==> src/rtl/div32_seq.sv <==
// ============================================================================
// div32_seq -- iterative 32-bit restoring divider (one quotient bit per cycle)
//
// Computes quotient and remainder of A / B, signed or unsigned, and presents
// them in the HI/LO pair shared with the multiplier: HI = remainder,
// LO = quotient. Signed operation divides magnitudes and then fixes signs.
// The quotient truncates toward zero. The remainder takes the sign of the
// dividend.
//
// Ports
//   CLK          in   1   rising-edge clock
//   RST          in   1   asynchronous active-low reset
//   START        in   1   request, accepted only while idle (BUSY=0)
//   SIGNED       in   1   1 = two's-complement divide, sampled with START
//   A            in  32   dividend, sampled with START
//   B            in  32   divisor, sampled with START
//   HI           out 32   remainder (or A on divide-by-zero), held until next DONE
//   LO           out 32   quotient (or all ones on divide-by-zero), held
//   BUSY         out  1   high from the accept edge until the result edge
//   DONE         out  1   one-cycle pulse when HI/LO update
//   DIVZ         out  1   completed operation had B=0, held until next DONE
//   o_dbg_state  out  2   current FSM state (0 IDLE, 1 RUN, 2 FIX)
//
// Handshake: a request is taken on a rising CLK edge where START=1 and the
// FSM is idle. START seen while busy is dropped. Operands may change freely
// after the accept edge. The result is valid during the single cycle where
// DONE=1 and stays on HI/LO afterwards. START during that DONE cycle is
// accepted at the following edge, which gives back-to-back operation.
//
// Latency: accept at edge k, RUN on edges k+1..k+32, FIX on edge k+33.
// When B=0 the FSM goes straight to FIX, so the result appears at edge k+1.
// ============================================================================
module div32_seq (
  input  logic        CLK,
  input  logic        RST,
  input  logic        START,
  input  logic        SIGNED,
  input  logic [31:0] A,
  input  logic [31:0] B,
  output logic [31:0] HI,
  output logic [31:0] LO,
  output logic        BUSY,
  output logic        DONE,
  output logic        DIVZ,
  output logic [1:0]  o_dbg_state
);

  typedef enum logic [1:0] {
    S_IDLE = 2'd0,
    S_RUN  = 2'd1,
    S_FIX  = 2'd2
  } state_t;

  state_t      r_state;
  state_t      w_next;

  logic [4:0]  r_cnt;
  logic [31:0] r_rem;    // partial remainder; always < divisor, so 32 bits suffice
  logic [31:0] r_q;      // dividend shifting out / quotient shifting in
  logic [31:0] r_d;      // divisor magnitude
  logic        r_qneg;
  logic        r_rneg;
  logic        r_dz;

  logic [31:0] r_hi;
  logic [31:0] r_lo;
  logic        r_busy;
  logic        r_done;
  logic        r_divz;

  logic        w_accept;
  logic        w_b_zero;
  logic [31:0] w_a_mag;
  logic [31:0] w_b_mag;
  logic [32:0] w_t;
  logic        w_ge;
  logic [31:0] w_sub;

  assign w_accept = (r_state == S_IDLE) && START;
  assign w_b_zero = (B == 32'd0);

  // Magnitudes. -32'h8000_0000 wraps to itself, which is the correct
  // unsigned magnitude 2^31.
  assign w_a_mag = (SIGNED && A[31]) ? (32'd0 - A) : A;
  assign w_b_mag = (SIGNED && B[31]) ? (32'd0 - B) : B;

  // One restoring step. The trial value is 33 bits wide. Its top bit only
  // takes part in the compare. Whenever the subtraction is taken, the
  // difference is below the divisor, so the low 32 bits are exact.
  assign w_t   = {r_rem, r_q[31]};
  assign w_ge  = (w_t >= {1'b0, r_d});
  assign w_sub = w_t[31:0] - r_d;

  // --------------------------------------------------------------------------
  // FSM
  // --------------------------------------------------------------------------
  always_ff @(posedge CLK or negedge RST) begin
    if (!RST) begin
      r_state <= S_IDLE;
    end else begin
      r_state <= w_next;
    end
  end

  always_comb begin
    w_next = r_state;
    unique case (r_state)
      S_IDLE: begin
        if (START) begin
          w_next = w_b_zero ? S_FIX : S_RUN;
        end
      end
      S_RUN: begin
        if (r_cnt == 5'd31) begin
          w_next = S_FIX;
        end
      end
      S_FIX: begin
        w_next = S_IDLE;
      end
      default: begin
        w_next = S_IDLE;
      end
    endcase
  end

  // --------------------------------------------------------------------------
  // Datapath and result registers
  // --------------------------------------------------------------------------
  always_ff @(posedge CLK or negedge RST) begin
    if (!RST) begin
      r_cnt  <= 5'd0;
      r_rem  <= 32'd0;
      r_q    <= 32'd0;
      r_d    <= 32'd0;
      r_qneg <= 1'b0;
      r_rneg <= 1'b0;
      r_dz   <= 1'b0;
      r_hi   <= 32'd0;
      r_lo   <= 32'd0;
      r_busy <= 1'b0;
      r_done <= 1'b0;
      r_divz <= 1'b0;
    end else begin
      r_done <= 1'b0;
      if (w_accept) begin
        // On divide-by-zero, r_q keeps the raw dividend so FIX can return it
        // unchanged. There is no iteration to disturb it.
        r_q    <= w_b_zero ? A : w_a_mag;
        r_d    <= w_b_mag;
        r_rem  <= 32'd0;
        r_cnt  <= 5'd0;
        r_qneg <= SIGNED & (A[31] ^ B[31]);
        r_rneg <= SIGNED & A[31];
        r_dz   <= w_b_zero;
        r_busy <= 1'b1;
      end else if (r_state == S_RUN) begin
        r_q   <= {r_q[30:0], w_ge};
        r_rem <= w_ge ? w_sub : w_t[31:0];
        r_cnt <= r_cnt + 5'd1;
      end else if (r_state == S_FIX) begin
        if (r_dz) begin
          r_lo <= 32'hFFFF_FFFF;
          r_hi <= r_q;
        end else begin
          r_lo <= r_qneg ? (32'd0 - r_q)   : r_q;
          r_hi <= r_rneg ? (32'd0 - r_rem) : r_rem;
        end
        r_divz <= r_dz;
        r_done <= 1'b1;
        r_busy <= 1'b0;
      end
    end
  end

  assign HI          = r_hi;
  assign LO          = r_lo;
  assign BUSY        = r_busy;
  assign DONE        = r_done;
  assign DIVZ        = r_divz;
  assign o_dbg_state = r_state;

endmodule

==> config.mk <==
export PLATFORM = asap7
export DESIGN_NAME = div32_seq
export DESIGN_NICKNAME = d
export VERILOG_FILES = /design/src/rtl/div32_seq.sv
export SDC_FILE = /design/constraint.sdc
export NUM_CORES = 1
export LEC_CHECK = 0
export BUFFER_PORTS_ARGS = -buffer_cell BUFx2_ASAP7_75t_R
export CAP_MARGIN = 5
export CORE_MARGIN = 2.5
export CORE_UTILIZATION = 60
export CORNER = TC
export CTS_CLUSTER_DIAMETER = 30
export CTS_CLUSTER_SIZE = 30
export DETAILED_ROUTE_END_ITERATION = 8
export PLACE_DENSITY_LB_ADDON = 0.3
export SYNTH_ARGS = -nofsm -noshare
export SYNTH_HDL_FRONTEND = slang
export SYNTH_SLANG_ARGS = --single-unit
==> constraint.sdc <==
# times in ps, capacitances in fF
create_clock -name CLK -period 720 [get_ports CLK]
set_input_delay 72 -clock CLK [delete_from_list [all_inputs] [get_ports CLK]]
set_output_delay 72 -clock CLK [all_outputs]
set_load 0.5 [all_outputs]
==> summary.md, run 1 <==
| Metric | Value |
|---|---|
| R2R setup slack | `177 ps` |
| Upper clock frequency limit | `around 1.8 GHz` |
| Row count | `66` |
| DIE WIDTH | `approximately 23 um` |
| Cts repair resizes | `0` |
| WL M3 | `2350 um` |
| DP Wirelength | `3650 um` |
| Crit Reg-Reg Startpoint | `r_rem[0]` |
| Reg clk slew, reported paths | `20 ps` |
| Worst slew margin | `20.4%` |
| Seq/Total Area, Yosys | `about 33%` |
| Final setup skew | `6.86 ps` |
| Top FF cell, synth | `DFFASRHQNx1` |
| CP Launch Type | `register` |
| Vias in the first global route | `13241` |
| Worst Setup SP | `r_rem[0]` |
| DR vias | `15201` |
| Wire length per cell | `2.54 um` |
| Final instance area | `221 um^2` |
| Port Buffer Count | `136` |
| Seq pwr share | `29.7%` |
| Num ports | `137` |
| Clk sinks | `173` |
| CTS buffer count | `17` |
| CP cell instances | `INVx1, OA211x2, OR3x1, AO21x1, AO21x1, AO22x1, NOR2x1, BUFx3, OR3x1, AO32x1` |
| Ranking of synthesized cells by area | `DFFASRHQNx1, XNOR2x2, OA21x2` |
| Top-area cell type share of the netlist area | `33.0%` |
| Initial DRC Count | `492` |
| Worst path bufs/invs | `2` |
| Hold Path Class | `in2async` |
| Area of the core | `323 um^2` |
| Yosys cell types | `42` |
| RSZ-0062 raised after global routing | `no` |
| Hold Vio Cnt, Final | `0` |
| TNS Setup | `0 ps` |
| Gate power share | `around three fifths` |
| CP Data Arrival Time | `609 ps` |
| Switching Share | `41.7%` |
| Gpl congestion | `0.595` |
| Critical setup path kind | `reg2reg` |
| R2R depth | `10` |
| Synth warnings | `1` |
| Most frequent cell after synthesis | `DFFASRHQNx1` |
| Total grt overflow | `0` |
| Internal Power | `0.00137 W` |
| Area delta synth->final | `11.0%` |
| Setup violators final | `0` |
| Maximum clock path buffer count | `2` |
| Drc violations | `0` |
| Routed WL | `4750 um` |
| Synth cell count leaders | `DFFASRHQNx1, XNOR2x2, INVx1, AO21x1, OA21x2` |
| Setup crit end kind | `register` |
| ANT nets after route | `0` |
| Power Dens Cells | `approximately 11000 nW/um^2` |
| Highest metal used | `M5` |
| Worst skew pair latency | `89 ps` |
| Die area | `539 um^2` |
| Share of cells above drive strength 1 | `36.6%` |
| GR Util All Layers | `10.4%` |
| Drt via density | `about 8` |
| First-pass GRT wire length | `7230 um` |
| VDD IR max | `3.49 mV` |
| Starting Density | `61.5%` |
| Crit path max-delay family | `compound AO/OA/AOI/OAI gates` |
| Root Driver | `BUFx4` |
| Pins Over Slew Limit | `0` |
| Outcome | `complete, no violations` |
| M2 WL | `1550 um` |
| Area leader, netlist | `DFFASRHQNx1` |
| Mapped Area | `199 um^2` |
| Max incr delay on CP | `80 ps` |
| CTS Hold Bufs | `0` |
| Fin crit period | `543 ps` |
| Largest net degree at the start of global routing | `107` |
| Worst r2r dst | `r_rem[4]` |
| Ant diodes | `0` |
| Die H | `between 20 and 25 um` |
| CTS tree | `built` |
| DR WL M4 | `692 um` |
| Synth async-reset ratio | `between 90% and 100%` |
| Placed standard-cell area | `~210 um^2` |
| Cell count after synthesis | `1473` |
| Crit share post-route | `75.4%` |
| First drt pass iteration count | `4` |
| Register bit total from synthesis | `173` |
| Static Leakage | `around 160 nW` |
| Critical-path maximum fanout | `20` |
| Net load switching power | `0.000976 W` |
| Max-cap violations | `0` |
| Clk pwr share | `10.4%` |
| CP Data Required Time | `786 ps` |
| Post-CTS Setup Bufs | `0` |
| Final net count | `1793` |
| H-tree levels | `4` |
| Slowest-stage cell, CP | `DFFASRHQNx1` |
| Avg Cell Area, Syn | `0.135 um^2` |
| Worst slew pin tran | `255 ps` |
power by group through the flow:
| stage | sequential, W | clock [W] | combinational [W] |
|---|---|---|---|
| 2_1_floorplan | 0.000614 | 0 | 0.00127 |
| 3_3_place_gp | 0.000698 | 0 | 0.00138 |
| 3_5_place_dp | 0.000700 | 0 | 0.00139 |
| 4_1_cts | 0.000693 | 0.000245 | 0.00140 |
| 5_1_grt | 0.000707 | 0.000254 | 0.00146 |
| 6_report | 0.000697 | 0.000245 | 0.00140 |
worst register-to-register path, stage delays in order, from the launching register on:
cell         delay [ps]
DFFASRHQNx1          80
INVx1                42
OA211x2              50
OR3x1                42
AO21x1               39
AO21x1               43
AO22x1               53
NOR2x1               57
BUFx3                57
OR3x1                34
AO32x1               24
area by class of cell:
cell class,count,area (um^2)
Tie cell,173,7.57
Multi-Input combinational cell,1072,121
Inverter,136,5.95
Clock inverter,11,1.82
Timing Repair Buffer,151,11.4
Sequential cell,173,65.6
Fill cell,1731,102
Tap cell,132,3.85
Clock buffer,21,4.02
registers in the layout (all words and copies together) (netlist names):
signal and flops:
BUSY 1, r_qneg 1, r_cnt 5, DIVZ 1
r_rem 32, r_d 32, HI 32, LO 32
r_q 32, r_dz 1, r_rneg 1, o_dbg_state 2
DONE 1
routing by layer:
metal	vias to the layer above	track usage, %
M6	0	0
M7	-	0
M3	1264	21.0
M1	5485	-
M4	144	3.32
M2	8308	23.8
M5	0	2.61
worst max-delay path by stage:
stage | endpoint | slack (ps) | cells past startpoint
floorplan | r_q[15] | 224 | 10
detailed placement | r_q[15] | 121 | 10
global placement | r_q[15] | 124 | 10
finish | r_rem[4] | 177 | 10
CTS | r_rem[4] | 188 | 10
global route | r_rem[4] | 163 | 10
stage by stage:
step	worst slack, ps	total power (W)	utilization, %	hold WS [ps]	instances
after floorplan	224	0.00188	-	50.8	1645
after global placement	124	0.00207	66.5	56.9	1837
after detailed placement	121	0.00209	66.5	57.3	1837
after CTS	188	0.00233	68.3	4.67	1869
after global routing	163	0.00242	68.3	3.15	1869
final	177	0.00234	68.3	2.27	1869
kinds of logic after synthesis:
family,Yosys count,synth area share [%]
AND/OR/NAND/NOR,432,19.7
flip-flops,173,33.0
AO/OA/AOI/OAI,450,25.7
other,1,0.0220
XOR/XNOR,175,14.1
buffers and inverters,227,6.39
adder cells (fa/ha/maj),15,1.03
cell usage in the layout (no fill, tap or decap), types with 29 or more instances in the layout:
cell and n:
AND2x2 61, AND3x1 85, AO21x1 120, AO32x1 29
AOI22x1 31, BUFx2 136, DFFASRHQNx1 173, INVx1 136
NAND2x1 99, OA211x2 36, OA21x2 106, OAI21x1 41
OR2x2 42, OR3x1 67, TIEHIx1 173, XNOR2x2 138
XOR2x2 37
Note: power is estimated with default switching activity, not from simulation.
==> run 2: changes to the inputs <==
--- a/config.mk
+++ b/config.mk
@@ -8,7 +8,7 @@
 export BUFFER_PORTS_ARGS = -buffer_cell BUFx2_ASAP7_75t_R
 export CAP_MARGIN = 5
 export CORE_MARGIN = 2.5
-export CORE_UTILIZATION = 60
+export CORE_UTILIZATION = 55
 export CORNER = TC
 export CTS_CLUSTER_DIAMETER = 30
 export CTS_CLUSTER_SIZE = 30
==> constraint.sdc (replaced) <==
# times in ps, capacitances in fF
create_clock -name CLK -period 450 [get_ports CLK]
set_input_delay 45 -clock CLK [delete_from_list [all_inputs] [get_ports CLK]]
set_output_delay 45 -clock CLK [all_outputs]
set_load 0.5 [all_outputs]
==> summary.md, run 2 (same netlist as run 1, synthesis figures left out) <==
| Metric | Value |
|---|---|
| Outcome | `complete, no violations (unchanged)` |
| Final setup skew | `7.37 ps (was 6.86 ps)` |
| GR Util All Layers | `10.1% (was 10.4%)` |
| Hold endpoint | `r_d[13]` |
| Worst slew margin | `31.5% (was 20.4%)` |
| Power Dens Cells | `16900 nW/um^2 (was 10600 nW/um^2)` |
| Crit Reg-Reg Startpoint | `r_rem[4] (was r_rem[0])` |
| First drt pass iteration count | `4 (unchanged)` |
| Crit share post-route | `98.1% (was 75.4%)` |
| Hold Vio Cnt, Final | `0 (unchanged)` |
| Gpl congestion | `0.608 (was 0.595)` |
| DIE WIDTH | `24.0 um (was 23.2 um)` |
| Pins Over Slew Limit | `0 (unchanged)` |
| Num ports | `137 (unchanged)` |
| Row count | `69 (was 66)` |
| Hold Path Class | `in2reg (was in2async)` |
| Power Total | `0.00394 W (was 0.00234 W)` |
| RSZ-0062 raised after global routing | `no (unchanged)` |
| Area delta synth->final | `17.3% (was 11.0%)` |
| CP Data Required Time | `529 ps (was 786 ps)` |
| Worst skew pair latency | `90 ps (was 89 ps)` |
| TNS Setup | `0 ps (unchanged)` |
| Die area | `577 um^2 (was 539 um^2)` |
| HP Start | `B[13]` |
| H-tree levels | `4 (unchanged)` |
| R2R setup slack | `9 ps (was 177 ps)` |
| Upper clock frequency limit | `2.27 GHz (was 1.84 GHz)` |
| Share of cells above drive strength 1 | `41.1% (was 36.6%)` |
| VDD IR max | `6.95 mV (was 3.49 mV)` |
| R2R depth | `10 (unchanged)` |
| Routed WL | `4990 um (was 4750 um)` |
| Area of the core | `353 um^2 (was 323 um^2)` |
| DR vias | `15720 (was 15201)` |
| Port Buffer Count | `136 (unchanged)` |
| Largest net degree at the start of global routing | `69 (was 107)` |
| Setup crit end kind | `register (unchanged)` |
| Ant diodes | `0 (unchanged)` |
| Initial DRC Count | `469 (was 492)` |
| Non-filler cells, final | `2000 (was 1869)` |
| Finished Core Util | `66.1% (was 68.3%)` |
| Reg clk slew, reported paths | `20 ps (about the same)` |
| Worst r2r dst | `r_rem[7] (was r_rem[4])` |
| First-pass GRT wire length | `7560 um (was 7230 um)` |
| Final net count | `1918 (was 1793)` |
| Setup violators final | `0 (unchanged)` |
| Maximum clock path buffer count | `2 (unchanged)` |
| Total grt overflow | `0 (unchanged)` |
| Die H | `24.0 um (was 23.2 um)` |
| Root Driver | `BUFx4 (unchanged)` |
| Critical setup path kind | `reg2reg (unchanged)` |
| DP Wirelength | `3960 um (was 3650 um)` |
| Worst slew pin tran | `219 ps (was 255 ps)` |
| Worst Hold Depth | `3` |
| Cell count after placement | `1943 (was 1837)` |
| Clk sinks | `173 (unchanged)` |
| Drc violations | `0 (unchanged)` |
| CTS buffer count | `17 (unchanged)` |
| Most frequent cells in the layout | `DFFASRHQNx1, TIEHIx1, BUFx2 (was DFFASRHQNx1, TIEHIx1, XNOR2x2)` |
| CP Data Arrival Time | `520 ps (was 609 ps)` |
| Critical-path maximum fanout | `22 (was 20)` |
| M2 WL | `1720 um (was 1550 um)` |
| Starting Density | `56.3% (was 61.5%)` |
| Vias in the first global route | `13802 (was 13241)` |
| Static Leakage | `173 nW (was 157 nW)` |
| CTS tree | `built (unchanged)` |
| Drt via density | `7.86 (was 8.13)` |
| CP Launch Type | `register (unchanged)` |
| Wire length per cell | `2.49 um (was 2.54 um)` |
| Fin crit period | `441 ps (was 543 ps)` |
| WL M3 | `2470 um (was 2350 um)` |
| DR WL M4 | `619 um (was 692 um)` |
| Max-cap violations | `0 (unchanged)` |
| ANT nets after route | `0 (unchanged)` |
[run 2: changes by cell type in the layout (fill, tap and decap cells not counted), sizes merged]
cell     previous run  this run
BUF               172       296
CKINVDC             3         6
INV               144       142
[run 2: repair_timing]
action | in CTS | in global routing
setup buffers | 0 | 4
endpoints found under the hold margin | 62 | 6
resized for setup | 0 | 1
hold buffers | 15 | 6
endpoints found under the setup margin | 0 | 19
[run 2: final cells by class]
class                      instances  area (um^2)
multi-input combinational       1072          121
fill                            1904          120
sequential                       173         65.6
timing repair buffer             276         22.3
tie                              173         7.57
inverter                         136         5.96
tap                              138         4.02
clock buffer                      20         3.95
clock inverter                    12         2.61
[run 2: through the flow]
step | cell area, um^2 | hold WS [ps] | setup slack, ps
detailed placement | 225 | 57.3 | -22.3
finish | 233 | 5.03 | 8.76
global route | 233 | 0.0270 | 0.501
global placement | 225 | 56.9 | -17.5
CTS | 232 | 0.0400 | 5.63
floorplan | 207 | 23.8 | -7.46
[run 2: metal layers]
metal / global-route usage (%) / vias up / share of wire, %
M1: - / 5735 / -
M2: 22.8 / 8663 / 34
M3: 20.6 / 1174 / 50
M4: 3.05 / 148 / 12
M5: 2.56 / 0 / 3.5
M6: 0 / 0 / 0
M7: 0 / - / 0
[run 2: worst max-delay path: stages (launching register included)]
cell and delay (ps):
DFFASRHQNx1 73, XNOR2x2 41, AND4x1 41, AND5x1 49, AND4x1 39, OR5x1 23
OA211x2 35, NOR2x1 20, BUFx6f 30, OR3x1 36, AO32x1 32
[run 2: power by group]
part,switching [W],internal (W)
Combinational,0.00118,0.00135
Clock,0.000201,0.000200
Sequential,0.000245,0.000770
Total,0.00162,0.00232
[run 2: how the worst max path moves through the flow]
stage	from	endpoint	slack, ps
4_1_cts	r_rem[4]	HI[29]	6
6_report	r_rem[4]	r_rem[7]	9
2_1_floorplan	r_rem[4]	HI[29]	-7
3_5_place_dp	B[1]	r_q[20]	-22
3_3_place_gp	B[1]	r_q[15]	-18
5_1_grt	r_rem[1]	r_rem[7]	0.5
==> run 3: changes to the inputs <==
--- a/config.mk
+++ b/config.mk
@@ -13,7 +13,9 @@
 export CTS_CLUSTER_DIAMETER = 30
 export CTS_CLUSTER_SIZE = 30
 export DETAILED_ROUTE_END_ITERATION = 8
-export PLACE_DENSITY_LB_ADDON = 0.3
+export PLACE_DENSITY_LB_ADDON = 0.1
+export REMOVE_ABC_BUFFERS = 1
+export SLEW_MARGIN = 10
 export SYNTH_ARGS = -nofsm -noshare
 export SYNTH_HDL_FRONTEND = slang
 export SYNTH_SLANG_ARGS = --single-unit
==> summary.md, run 3 (same netlist as run 1, synthesis figures left out) <==
| Metric | Value |
|---|---|
| VDD IR max | `4.82 mV (was 6.95 mV)` |
| Vias in the first global route | `14005 (was 13802)` |
| Worst slew margin | `33.1% (was 31.5%)` |
| Critical setup path kind | `reg2reg (unchanged)` |
| R2R setup slack | `5 ps (was 9 ps)` |
| Share of cells above drive strength 1 | `41.6% (was 41.1%)` |
| Total grt overflow | `0 (unchanged)` |
| Power Dens Cells | `16600 nW/um^2 (was 16900 nW/um^2)` |
| Worst slew pin tran | `214 ps (was 219 ps)` |
| Worst skew pair latency | `91 ps (was 90 ps)` |
| Final net count | `1935 (was 1918)` |
| DIE WIDTH | `24.0 um (unchanged)` |
| Reg clk slew, reported paths | `22 ps (was 20 ps)` |
| Final setup skew | `7.98 ps (was 7.37 ps)` |
| H-tree levels | `4 (unchanged)` |
| Root Driver | `BUFx4 (unchanged)` |
| GR Util All Layers | `10.0% (was 10.1%)` |
| Wire length per cell | `2.45 um (was 2.49 um)` |
| R2R depth | `10 (unchanged)` |
| Worst r2r dst | `r_rem[28] (was r_rem[7])` |
| Num ports | `137 (unchanged)` |
| Worst Setup EP | `r_rem[28] (was r_rem[7])` |
| CTS tree | `built (unchanged)` |
| Max-cap violations | `0 (unchanged)` |
| Starting Density | `56.3% (unchanged)` |
| CP Data Required Time | `530 ps (was 529 ps)` |
| Maximum clock path buffer count | `2 (unchanged)` |
| First-pass GRT wire length | `7550 um (was 7560 um)` |
| Hold Vio Cnt, Final | `0 (unchanged)` |
| CP Launch Type | `register (unchanged)` |
| Crit share post-route | `99.0% (was 98.1%)` |
| CTS buffer count | `17 (unchanged)` |
| First drt pass iteration count | `6 (was 4)` |
| Most frequent cells in the layout | `DFFASRHQNx1, TIEHIx1, BUFx2 (unchanged)` |
| Min Hold Slack | `6.14 ps (was 5.03 ps)` |
| Drc violations | `0 (unchanged)` |
| Routed WL | `4930 um (was 4990 um)` |
| Worst Slack Setup Final | `4.59 ps (was 8.76 ps)` |
| Critical-path maximum fanout | `11 (was 22)` |
| Setup crit end kind | `register (unchanged)` |
| Clk sinks | `173 (unchanged)` |
| Gpl congestion | `0.589 (was 0.608)` |
| CP Data Arrival Time | `525 ps (was 520 ps)` |
| Pins Over Slew Limit | `0 (unchanged)` |
| RSZ-0062 raised after global routing | `no (unchanged)` |
| Row count | `69 (unchanged)` |
| Fillers | `1946 (was 1904)` |
| Setup WS pre-CTS | `-39.6 ps (was -22.3 ps)` |
| Largest net degree at the start of global routing | `70 (was 69)` |
| Area delta synth->final | `17.5% (was 17.3%)` |
| DR vias | `15606 (was 15720)` |
| Port Buffer Count | `136 (unchanged)` |
| Worst Setup SP | `r_rem[14] (was r_rem[4])` |
| Area of the core | `353 um^2 (unchanged)` |
| ANT nets after route | `0 (unchanged)` |
| Setup violators final | `0 (unchanged)` |
| Hold Path Class | `in2reg (unchanged)` |
| Drt via density | `7.74 (was 7.86)` |
| Ant diodes | `0 (unchanged)` |
| Initial DRC Count | `302 (was 469)` |
| Static Leakage | `174 nW (was 173 nW)` |
| Fin crit period | `445 ps (was 441 ps)` |
| Crit Reg-Reg Startpoint | `r_rem[14] (was r_rem[4])` |
| Upper clock frequency limit | `2.25 GHz (was 2.27 GHz)` |
| Die H | `24.0 um (unchanged)` |
| Die area | `577 um^2 (unchanged)` |
| Outcome | `complete, no violations (unchanged)` |
| DP Wirelength | `3800 um (was 3960 um)` |
## run 3: layout make-up
cell class | instances | area [um^2] | area share, %
timing repair buffer | 293 | 23.6 | 10.1
tie | 173 | 7.57 | 3.24
multi-input combinational | 1072 | 121 | 51.8
clock buffer | 17 | 3.37 | 1.44
tap | 138 | 4.02 | 1.72
clock inverter | 15 | 2.58 | 1.10
sequential | 173 | 65.6 | 28.0
inverter | 136 | 5.96 | 2.55
## run 3: routing by layer
metal	wire (um)	vias to the layer above	track usage, %
M6	0	0	0
M2	1730	8755	21.9
M1	-	5770	-
M7	0	-	0
M4	499	116	2.64
M3	2560	965	21.5
M5	143	0	2.38
## run 3: where the power goes
part | internal (W) | switching (W)
Combinational | 0.00134 | 0.00115
Sequential | 0.000770 | 0.000240
Clock | 0.000180 | 0.000213
Total | 0.00229 | 0.00160
## run 3: worst min path at each step
stage / slack (ps) / depth (start not counted) / end / from
floorplan: 24 / 0 / BUSY / RST
global placement: 57 / 1 / LO[25] / LO[25]
detailed placement: 57 / 1 / LO[1] / LO[1]
CTS: 0.2 / 3 / r_d[19] / B[19]
global route: 0.2 / 3 / r_d[21] / B[21]
finish: 6 / 3 / r_d[21] / B[21]
## run 3: repair_timing
item	CTS	global route
setup buffers	0	1
resized for setup	0	3
hold buffers	21	15
hold endpoints to repair	82	15
endpoints found under the setup margin	0	14
## run 3: stage by stage
step | total power, W | std cells | utilization [%] | area [um^2] | TNS [ps]
after floorplan | 0.00294 | 1554 | - | 200 | -22017
after global placement | 0.00346 | 1948 | 63.6 | 225 | -762
after detailed placement | 0.00348 | 1948 | 63.6 | 225 | -819
after CTS | 0.00388 | 2001 | 65.7 | 232 | 0
after global routing | 0.00403 | 2017 | 66.2 | 234 | 0
final | 0.00389 | 2017 | 66.2 | 234 | 0
## run 3: worst max-delay path, cell delays in order (launching register included)
cell and delay (ps):
DFFASRHQNx1 81, XNOR2x2 41, AND4x1 40, AND4x1 45
AND4x1 39, OR5x1 23, OA211x2 36, NOR2x1 21
BUFx3 32, AND2x2 31, AO222x2 40
